[src/rtl/pc_pkg.sv]
// Shared types and default vectors for the program-counter sequencer.
// Holds the FSM state enum and the redirect-source encoding.
package pc_pkg;

  typedef enum logic [1:0] {
    ST_BOOT,
    ST_RUN,
    ST_WAIT,
    ST_TRAP
  } pc_state_t;

  typedef enum logic [2:0] {
    SRC_NONE,
    SRC_TRAP,
    SRC_MRET,
    SRC_JALR,
    SRC_BR
  } redir_src_t;

  localparam logic [31:0] DEF_RESET_VEC = 32'h0000_0000;
  localparam logic [31:0] DEF_TRAP_VEC  = 32'h0000_0100;

endpackage

[src/rtl/pc_target_sel.sv]
// Combinational redirect arbitration: trap > mret > jalr > branch.
// Flags a non-trap target that violates the fetch alignment.
module pc_target_sel
  import pc_pkg::*;
#(
  parameter int XLEN  = 32,
  parameter int C_EXT = 0
) (
  input  logic            trap_req,
  input  logic            mret,
  input  logic            jalr_en,
  input  logic            br_taken,
  input  logic [XLEN-1:0] br_target,
  input  logic [XLEN-1:0] jalr_base,
  input  logic [XLEN-1:0] jalr_imm,
  input  logic [XLEN-1:0] epc,
  output redir_src_t      src,
  output logic [XLEN-1:0] target,
  output logic            misalign
);

  logic [XLEN-1:0] jalr_sum;

  assign jalr_sum = jalr_base + jalr_imm;

  always_comb begin
    src    = SRC_NONE;
    target = br_target;
    if (trap_req) begin
      src = SRC_TRAP;
    end else if (mret) begin
      src    = SRC_MRET;
      target = epc;
    end else if (jalr_en) begin
      src    = SRC_JALR;
      target = {jalr_sum[XLEN-1:1], 1'b0};
    end else if (br_taken) begin
      src = SRC_BR;
    end
  end

  // Bit 1 only matters when compressed instructions are not supported.
  always_comb begin
    misalign = 1'b0;
    if (src != SRC_NONE && src != SRC_TRAP) begin
      misalign = target[0] | ((C_EXT == 0) & target[1]);
    end
  end

endmodule

[src/rtl/pc_sequencer.sv]
// Program-counter sequencer: sequential fetch, prioritised redirects,
// redirect parking while imem is busy, and trap/mret handling.
module pc_sequencer
  import pc_pkg::*;
#(
  parameter int              XLEN      = 32,
  parameter logic [XLEN-1:0] RESET_VEC = XLEN'(DEF_RESET_VEC),
  parameter logic [XLEN-1:0] TRAP_VEC  = XLEN'(DEF_TRAP_VEC),
  parameter int              C_EXT     = 0
) (
  input  logic            clk,
  input  logic            n_rst,
  input  logic            stall,
  input  logic            br_taken,
  input  logic [XLEN-1:0] br_target,
  input  logic            jalr_en,
  input  logic [XLEN-1:0] jalr_base,
  input  logic [XLEN-1:0] jalr_imm,
  input  logic            trap_req,
  input  logic            mret,
  input  logic            imem_ready,
  output logic [XLEN-1:0] pc,
  output logic            pc_valid,
  output logic [XLEN-1:0] pc_plus4,
  output logic [XLEN-1:0] epc,
  output logic            misalign
);

  pc_state_t       state_reg, state_next;
  logic [XLEN-1:0] pc_reg, pc_next;
  logic [XLEN-1:0] epc_reg, epc_next;
  logic [XLEN-1:0] pend_reg, pend_next;
  logic            misalign_reg, misalign_next;

  redir_src_t      sel_src;
  logic [XLEN-1:0] sel_target;
  logic            sel_misalign;
  logic            fire;

  pc_target_sel #(
    .XLEN  (XLEN),
    .C_EXT (C_EXT)
  ) u_target_sel (
    .trap_req  (trap_req),
    .mret      (mret),
    .jalr_en   (jalr_en),
    .br_taken  (br_taken),
    .br_target (br_target),
    .jalr_base (jalr_base),
    .jalr_imm  (jalr_imm),
    .epc       (epc_reg),
    .src       (sel_src),
    .target    (sel_target),
    .misalign  (sel_misalign)
  );

  assign pc       = pc_reg;
  assign epc      = epc_reg;
  assign misalign = misalign_reg;
  assign pc_plus4 = pc_reg + XLEN'(4);
  assign pc_valid = (state_reg == ST_RUN) || (state_reg == ST_WAIT);
  assign fire     = pc_valid & imem_ready & ~stall;

  always_comb begin
    state_next    = state_reg;
    pc_next       = pc_reg;
    epc_next      = epc_reg;
    pend_next     = pend_reg;
    misalign_next = 1'b0;
    case (state_reg)
      ST_BOOT: state_next = ST_RUN;
      ST_TRAP: begin
        pc_next    = TRAP_VEC;
        state_next = ST_RUN;
      end
      ST_RUN, ST_WAIT: begin
        // A misaligned target is converted into a trap instead of being loaded.
        if (sel_src == SRC_TRAP || sel_misalign) begin
          epc_next      = pc_reg;
          misalign_next = sel_misalign;
          state_next    = ST_TRAP;
        end else if (sel_src != SRC_NONE) begin
          if (imem_ready) begin
            pc_next    = sel_target;
            state_next = ST_RUN;
          end else begin
            pend_next  = sel_target;
            state_next = ST_WAIT;
          end
        end else if (state_reg == ST_WAIT) begin
          if (imem_ready) begin
            pc_next    = pend_reg;
            state_next = ST_RUN;
          end
        end else if (fire) begin
          pc_next = pc_plus4;
        end
      end
      default: state_next = ST_BOOT;
    endcase
  end

  always_ff @(posedge clk or negedge n_rst) begin
    if (!n_rst) begin
      state_reg    <= ST_BOOT;
      pc_reg       <= RESET_VEC;
      epc_reg      <= '0;
      pend_reg     <= '0;
      misalign_reg <= 1'b0;
    end else begin
      state_reg    <= state_next;
      pc_reg       <= pc_next;
      epc_reg      <= epc_next;
      pend_reg     <= pend_next;
      misalign_reg <= misalign_next;
    end
  end

endmodule

[config.mk]
export PLATFORM = asap7
export DESIGN_NAME = pc_sequencer
export DESIGN_NICKNAME = d
export VERILOG_FILES = /design/src/rtl/pc_pkg.sv /design/src/rtl/pc_target_sel.sv /design/src/rtl/pc_sequencer.sv
export SDC_FILE = /design/constraint.sdc
export NUM_CORES = 1
export LEC_CHECK = 0
export ABC_AREA = 1
export BUFFER_PORTS_ARGS = -buffer_cell BUFx4_ASAP7_75t_R
export CELL_PAD_IN_SITES_DETAIL_PLACEMENT = 0
export CELL_PAD_IN_SITES_GLOBAL_PLACEMENT = 2
export CORE_UTILIZATION = 33
export CORNER = TC
export DETAILED_ROUTE_END_ITERATION = 8
export PLACE_DENSITY = 0.84
export SKIP_LAST_GASP = 1
export SLEW_MARGIN = 20
export SYNTH_ARGS = -nofsm -noshare
export SYNTH_HDL_FRONTEND = slang
export SYNTH_SLANG_ARGS = --single-unit
[constraint.sdc]
# times in ps, capacitances in fF
create_clock -name clk -period 440 [get_ports clk]
set_input_delay 110 -clock clk [delete_from_list [all_inputs] [get_ports clk]]
set_output_delay 110 -clock clk [all_outputs]
set_load 2 [all_outputs]
==> impl_metrics.ini, run 1 <==
[status]
status = finished, violations left
failed_checks = setup timing

[sta]
setup_viol = 20
final_hold_viol_count = 0
final_max_slew_viol_count = 0
grt_setup_unrepaired = yes
timing_worst_slew_pin_value_ps = 130
timing.slew.headroom_pct = 59.2
timing.hold.ws_ps = 51.6
maxClockFrequency_mhz = 2100
layout_min_cycle_time_ps = 477
final.setup_skew_ps = 5.18
finalCritPeriodShare_pct = 108
timing.final.ws_setup_ps = -37.3

[cts]
clock-root-buffer = BUFx4
htreeDepth = 3
clk_pin_slew_worst_paths_ps = 29
tritoncts = built
insertion_delay_ps = 70
maximum_count_of_clock_buffers_along_a_single_path = 2
num_cts_buffers = 9
cts-hold-fix-buffers = 0
clock_sink_count = 99

[place]
port_buffers = 201
final_weighted_congestion_in_routability_driven_placement = 0.591
dp_hpwl_um = 3500

[global_route]
number_of_global_route_vias_before_repair = 10933
grt_start_max_net_pins = 59
grtUsageTotal_pct = 9.20
aggregate_global_routing_overflow = 0
grt_pass1_wl_um = 6130

[yosys]
synth-seq-area-share_pct = 25.4
synth_warnings = 1
synth_area_leader_cell = DFFASRHQNx1
synthesis.area_per_instance_um2 = 0.119
synth_top_flop_cell = DFFASRHQNx1
synth.most_common_cell = INVx1
post-synth-top-area-fraction_pct = 25.4
netlist-cell-type-count = 41
synthesized_instance_count = 1245
netlist_area_um2 = 148
ys_top_cells_by_area = DFFASRHQNx1 25%, NOR2x1 10%, AOI21x1 8.5%, NAND2x1 8.1%, AO21x1 7.0%
ys_ff_latch = 99
share_of_synthesized_flip_flops_with_an_asynchronous_set_or_reset_pct = 100
synth_top_cells_by_count = 172 x INVx1, 171 x NOR2x1, 137 x NAND2x1

[drt]
antenna_left = 0
initialDrtViolationCount = 135
num_vias = 11698
route.final.wire_length_um = 4080
route.detailed.wl_per_inst_um = 2.32
total_drc_errors_in_the_routed_layout = 0
vias_per_cell = 6.65
detailedRoute.firstPassIterationCount = 3

[critical_path]
critical_path_peak_fanout = 5
worst-r2r-cell-count = 9
critical_path_class = register to output pin
worst_r2r_endpoint = pend_reg[11]
setup.reg_to_reg.worst_slack_ps = 66
regToRegStartpoint = state_reg[1]
worst_ep_arrival_time_ps = 367
worstSetupStartpointType = register
critPathCaptureType = output pin
required_ps = 330

[floorplan]
fp.dieArea_um2 = 536
dieHeight_um = 23.2
initial_utilization_pct = 33.2
design.portCount = 202
rows = 78
core_area_um2 = 445
dieWidth_um = 23.2

[finish]
antenna_cells_inserted = 0
nets = 1703
fillerInstances = 2414
drive_gt1_share_pct = 34.6
areaGrowthSynthToFinish_pct = 25.8

[hold_path]
min-delay-path-class = input port to async pin

[pwr]
power.static_leakage_nw = 138
power.total_mw = 2.22
pwr_density_cell_mw_per_mm2 = 11900
vdd_ir_drop_max_mv = 5.21

[job]
max_cap_violations = 0
-- how the worst max path moves through the flow --
stage / end / from / cells past startpoint
after floorplan: pc[28] / jalr_base[0] / 14
after global routing: pc_plus4[27] / pc[2] / 10
final: pc_plus4[28] / pc[4] / 10
after CTS: pc_plus4[18] / pc[3] / 10
after detailed placement: pc[21] / jalr_base[0] / 14
after global placement: pc[7] / jalr_base[0] / 14
-- layout make-up --
| type | instances | area [um^2] | area share [%] |
|---|---|---|---|
| multi-input combinational | 917 | 99.4 | 53.5 |
| sequential | 99 | 37.5 | 20.2 |
| timing repair buffer | 294 | 30.2 | 16.3 |
| inverter | 178 | 7.93 | 4.27 |
| tap | 156 | 4.55 | 2.45 |
| tie | 99 | 4.33 | 2.33 |
| clock buffer | 14 | 1.81 | 0.972 |
| clock inverter | 2 | 0.146 | 0.0784 |
-- worst max-delay path, cell delays in order (launching register included) --
cell and delay, ps:
DFFASRHQNx1 69, INVx2 21, NAND3x2 25, NOR3x2 21, NAND3x2 31, NOR3x2 24, NAND2x2 21, NOR2x2 22
AND2x4 27, NOR2x2 12, BUFx6f 18
-- per-stage QoR --
| stage | setup slack [ps] | instances | instance area, um^2 | utilization, % | setup TNS (ps) |
|---|---|---|---|---|---|
| 2_1_floorplan | 6.60 | 1343 | 152 | - | 0 |
| 5_1_grt | -60.7 | 1759 | 186 | 41.8 | -937 |
| 3_3_place_gp | -14.5 | 1709 | 179 | 40.2 | -577 |
| 6_report | -37.3 | 1759 | 186 | 41.8 | -501 |
| 4_1_cts | -59.5 | 1751 | 185 | 41.6 | -1002 |
| 3_5_place_dp | -19.6 | 1709 | 179 | 40.2 | -764 |
-- layer usage --
layer	global-route usage [%]	part of all wire (%)	routed length, um	vias to the layer above
M5	2.39	3.6	148	0
M2	22.6	42	1720	6377
M1	-	-	-	4632
M3	17.6	46	1890	564
M7	0	0	0	-
M4	2.40	7.9	324	125
M6	0	0	0	0
-- cell usage in the layout (no fill, tap or decap), drive strengths merged --
master,count
OR5,1
AOI221,5
NAND2,138
OAI22,1
OR2,18
XNOR2,21
AO32,4
NAND3,16
NOR2,177
OA22,3
MAJ,2
AO221,22
AO22,2
OA21,38
BUF,308
OAI21,75
OR3,3
AND3,15
AOI22,7
AOI21,108
DFFASRHQN,99
AND2,61
AO31,1
AOI211,1
XOR2,64
NOR3,7
FA,1
OA211,5
INV,180
AO21,119
AND4,2
TIEHI,99
-- report_power, final --
| group | switching [mW] | internal [mW] |
|---|---|---|
| clock network | 0.0926 | 0.0790 |
| registers | 0.0942 | 0.460 |
| logic | 0.766 | 0.726 |
-- cells by family after synthesis --
kind of cell | synth area share [%]
AOI/OAI and AO/OA | 29.2
xor gates and xnor gates | 9.23
adders and majority gates | 0.316
buffers and inverters | 8.03
DFF | 25.4
other | 0.0296
and+or+nand+nor | 27.8
-- timing repair --
item	4_1_cts	5_1_grt
setup buffers	26	10
pin swaps	25	22
setup endpoints to repair	19	24
resized for setup	54	9
Note: power is estimated with default switching activity, not from simulation.
==> run 2: changes to the inputs <==
--- a/config.mk
+++ b/config.mk
@@ -17,4 +17,6 @@
 export SLEW_MARGIN = 20
 export SYNTH_ARGS = -nofsm -noshare
 export SYNTH_HDL_FRONTEND = slang
+export SYNTH_HIERARCHICAL = 1
+export SYNTH_MINIMUM_KEEP_SIZE = 0
 export SYNTH_SLANG_ARGS = --single-unit
==> run 2 against run 1 <==
Effect of this change:
- the flow now finishes without violations
- cell area is 6.2% higher
- global-route usage is 0.20 points higher
- hold slack better by 0.77 ps
- total power is 17% lower
- critical endpoint is now pc_plus4[31]
- largest power group unchanged
==> impl_metrics.ini, run 2 <==
[sta]
timing.hold.ws_ps = 52.4
final_hold_viol_count = 0
layout_min_cycle_time_ps = 427
final.setup_skew_ps = 4.11
setup_viol = 0
timing_worst_slew_pin_value_ps = 149
grt_setup_unrepaired = yes
timing.setup.tns_ps = 0
maxClockFrequency_mhz = 2340
final_max_slew_viol_count = 0
timing.slew.headroom_pct = 53.5
finalCritPeriodShare_pct = 97.2

[finish]
antenna_cells_inserted = 0
layout.core_utilization_pct = 41.9
nets = 1817
areaGrowthSynthToFinish_pct = 24.9
final-seq-area_um2 = 37.5
multi_input_comb_area_um2 = 108
fillerInstances = 2505
cell_area_after_layout_um2 = 198
layout.cells.most_common = NOR2x1
layout.cells.most_common_list = 225 x NOR2x1, 201 x BUFx4, 191 x INVx1
drive_gt1_share_pct = 29.7

[yosys]
post-synth-top-area-fraction_pct = 23.7
ys_top_cells_by_area = DFFASRHQNx1 24%, NOR2x1 13%, NAND2x1 10%, AOI21x1 8.6%, OAI21x1 8.2%
ys_ff_latch = 99
synthesized_instance_count = 1342
synthesis.area_per_instance_um2 = 0.118
netlist_area_um2 = 158
synth_area_leader_cell = DFFASRHQNx1
synth_top_cells_by_count = 232 x NOR2x1, 195 x INVx1, 185 x NAND2x1
share_of_synthesized_flip_flops_with_an_asynchronous_set_or_reset_pct = 100
synth-seq-area-share_pct = 23.7
synth.most_common_cell = NOR2x1
synth_warnings = 33
netlist-cell-type-count = 40
synth_top_flop_cell = DFFASRHQNx1

[global_route]
grt_start_max_net_pins = 57
grt_pass1_wl_um = 6590
grtUsageTotal_pct = 9.40
number_of_global_route_vias_before_repair = 11545
aggregate_global_routing_overflow = 0

[cts]
clock-root-buffer = BUFx8
clock_sink_count = 99
htreeDepth = 3
cts-hold-fix-buffers = 0
num_cts_buffers = 9
tritoncts = built
clk_pin_slew_worst_paths_ps = 19
insertion_delay_ps = 58
maximum_count_of_clock_buffers_along_a_single_path = 2

[floorplan]
rows = 80
dieWidth_um = 23.9
core_area_um2 = 471
dieHeight_um = 23.9
fp.dieArea_um2 = 571
design.portCount = 202
initial_utilization_pct = 33.6

[drt]
route.final.wire_length_um = 4450
antenna_left = 0
vias_per_cell = 6.78
route.detailed.wl_per_inst_um = 2.37
total_drc_errors_in_the_routed_layout = 0
detailedRoute.firstPassIterationCount = 4
initialDrtViolationCount = 203
num_vias = 12730

[place]
placed_cell_area_um2 = 192
dp_hpwl_um = 3870
final_weighted_congestion_in_routability_driven_placement = 0.581
port_buffers = 201

[critical_path]
crit_slowest_cell = DFFASRHQNx1
required_ps = 330
worst-r2r-cell-count = 11
worst_ep_arrival_time_ps = 317
crit_top_cell = NOR2x1
critical_path_class = register to output pin
critical_path_peak_fanout = 4
worstSetupStartpointType = register
slowest_delay_ps = 76
critical_path.cell_chain = NOR2x1 -> NAND2x1 -> NOR2x1 -> NAND2x1 -> NOR2x1 -> XOR2x2 -> BUFx4
critPathCaptureType = output pin

[job]
max_cap_violations = 0

[pwr]
power.total_mw = 1.84
vdd_ir_drop_max_mv = 3.87
p_sw_share_pct = 44.5
power.static_leakage_nw = 147
share_comb_of_total_power_pct = 63.0
clock_power_share_pct = 11.4
pwr_density_cell_mw_per_mm2 = 9290
power.share.sequential_pct = 25.6
total_switching_power_mw = 0.817
power.internal_mw = 1.02

[hold_path]
min-delay-path-class = input port to async pin

[status]
status = completed
-- run 2: cell count changes after synthesis, sizes merged, moves of 15 or more --
| cell | change |
|---|---|
| OAI21 | +36 |
| AO221 | -15 |
| OR2 | -16 |
| AOI221 | +18 |
| AO21 | -26 |
| AND2 | -40 |
| INV | +23 |
| NAND2 | +57 |
| NOR2 | +61 |
-- run 2: what timing repair did --
action | 4_1_cts | 5_1_grt
endpoints found under the setup margin | 16 | 8
setup buffers | 8 | 13
pin swaps | 1 | 7
gates resized for setup | 5 | 6
-- run 2: final cells by class --
type | instances | share of cell area [%]
clock inverters | 2 | 0.0738
tie cells | 99 | 2.19
repair buffers | 317 | 16.0
inverters | 201 | 4.55
multi-input cells | 985 | 54.6
clock buffers | 14 | 1.28
flip-flops and latches | 99 | 19.0
well taps | 160 | 2.36
-- run 2: critical path, delay by kind of cell, from the launching register on --
family | cells | cell delay (ps)
flops | 1 | 76
simple gates | 5 | 116
xor+xnor | 1 | 39
buf+inv | 1 | 27
-- run 2: layer usage --
layer  wire length, um  global-route usage (%)  part of all wire (%)  vias up
M1                   -                       -                     -     4950
M2                1770                    22.2                    40     6997
M3                2120                    18.6                    48      646
M4                 416                    3.03                   9.4      137
M5                 146                    2.06                   3.3        0
M6                   0                       0                     0        0
M7                   0                       0                     0        -
-- run 2: power by group through the flow --
stage / logic (mW) / clock network [mW] / registers, mW
5_1_grt: 1.21 / 0.221 / 0.476
4_1_cts: 1.15 / 0.212 / 0.472
3_3_place_gp: 1.12 / 0 / 0.483
2_1_floorplan: 0.778 / 0 / 0.470
3_5_place_dp: 1.13 / 0 / 0.483
6_report: 1.16 / 0.210 / 0.470
-- run 2: cell families (layout without fill, tap and decap cells) --
logic type	after synthesis	in the layout	synth area share (%)
adders and majority gates	1	1	0.129
buffers and inverters	257	534	8.53
AOI/OAI and AO/OA	406	406	29.9
other	1	99	0.0277
and+or+nand+nor	496	496	29.4
DFF	99	99	23.7
xor gates and xnor gates	82	82	8.32
-- run 2: path summary, 6_finish.rpt --
path / startpoint / endpoint / slack [ps]
max in group asynchronous: n_rst / epc[1] / 292
min in group clk: pend_reg[20] / pend_reg[20] / 69
max: pc[18] / pc_plus4[31] / 13
min reg2reg: pend_reg[20] / pend_reg[20] / 69
max reg2reg: epc[1] / pc[25] / 88
min: n_rst / epc[24] / 52
-- run 2: stage by stage --
| step | worst slack [ps] | cells |
|---|---|---|
| final | 12.5 | 1877 |
| after global routing | -1.68 | 1877 |
| after CTS | -5.77 | 1864 |
| after detailed placement | -20.6 | 1840 |
| after global placement | -14.8 | 1840 |
| after floorplan | 0.787 | 1440 |
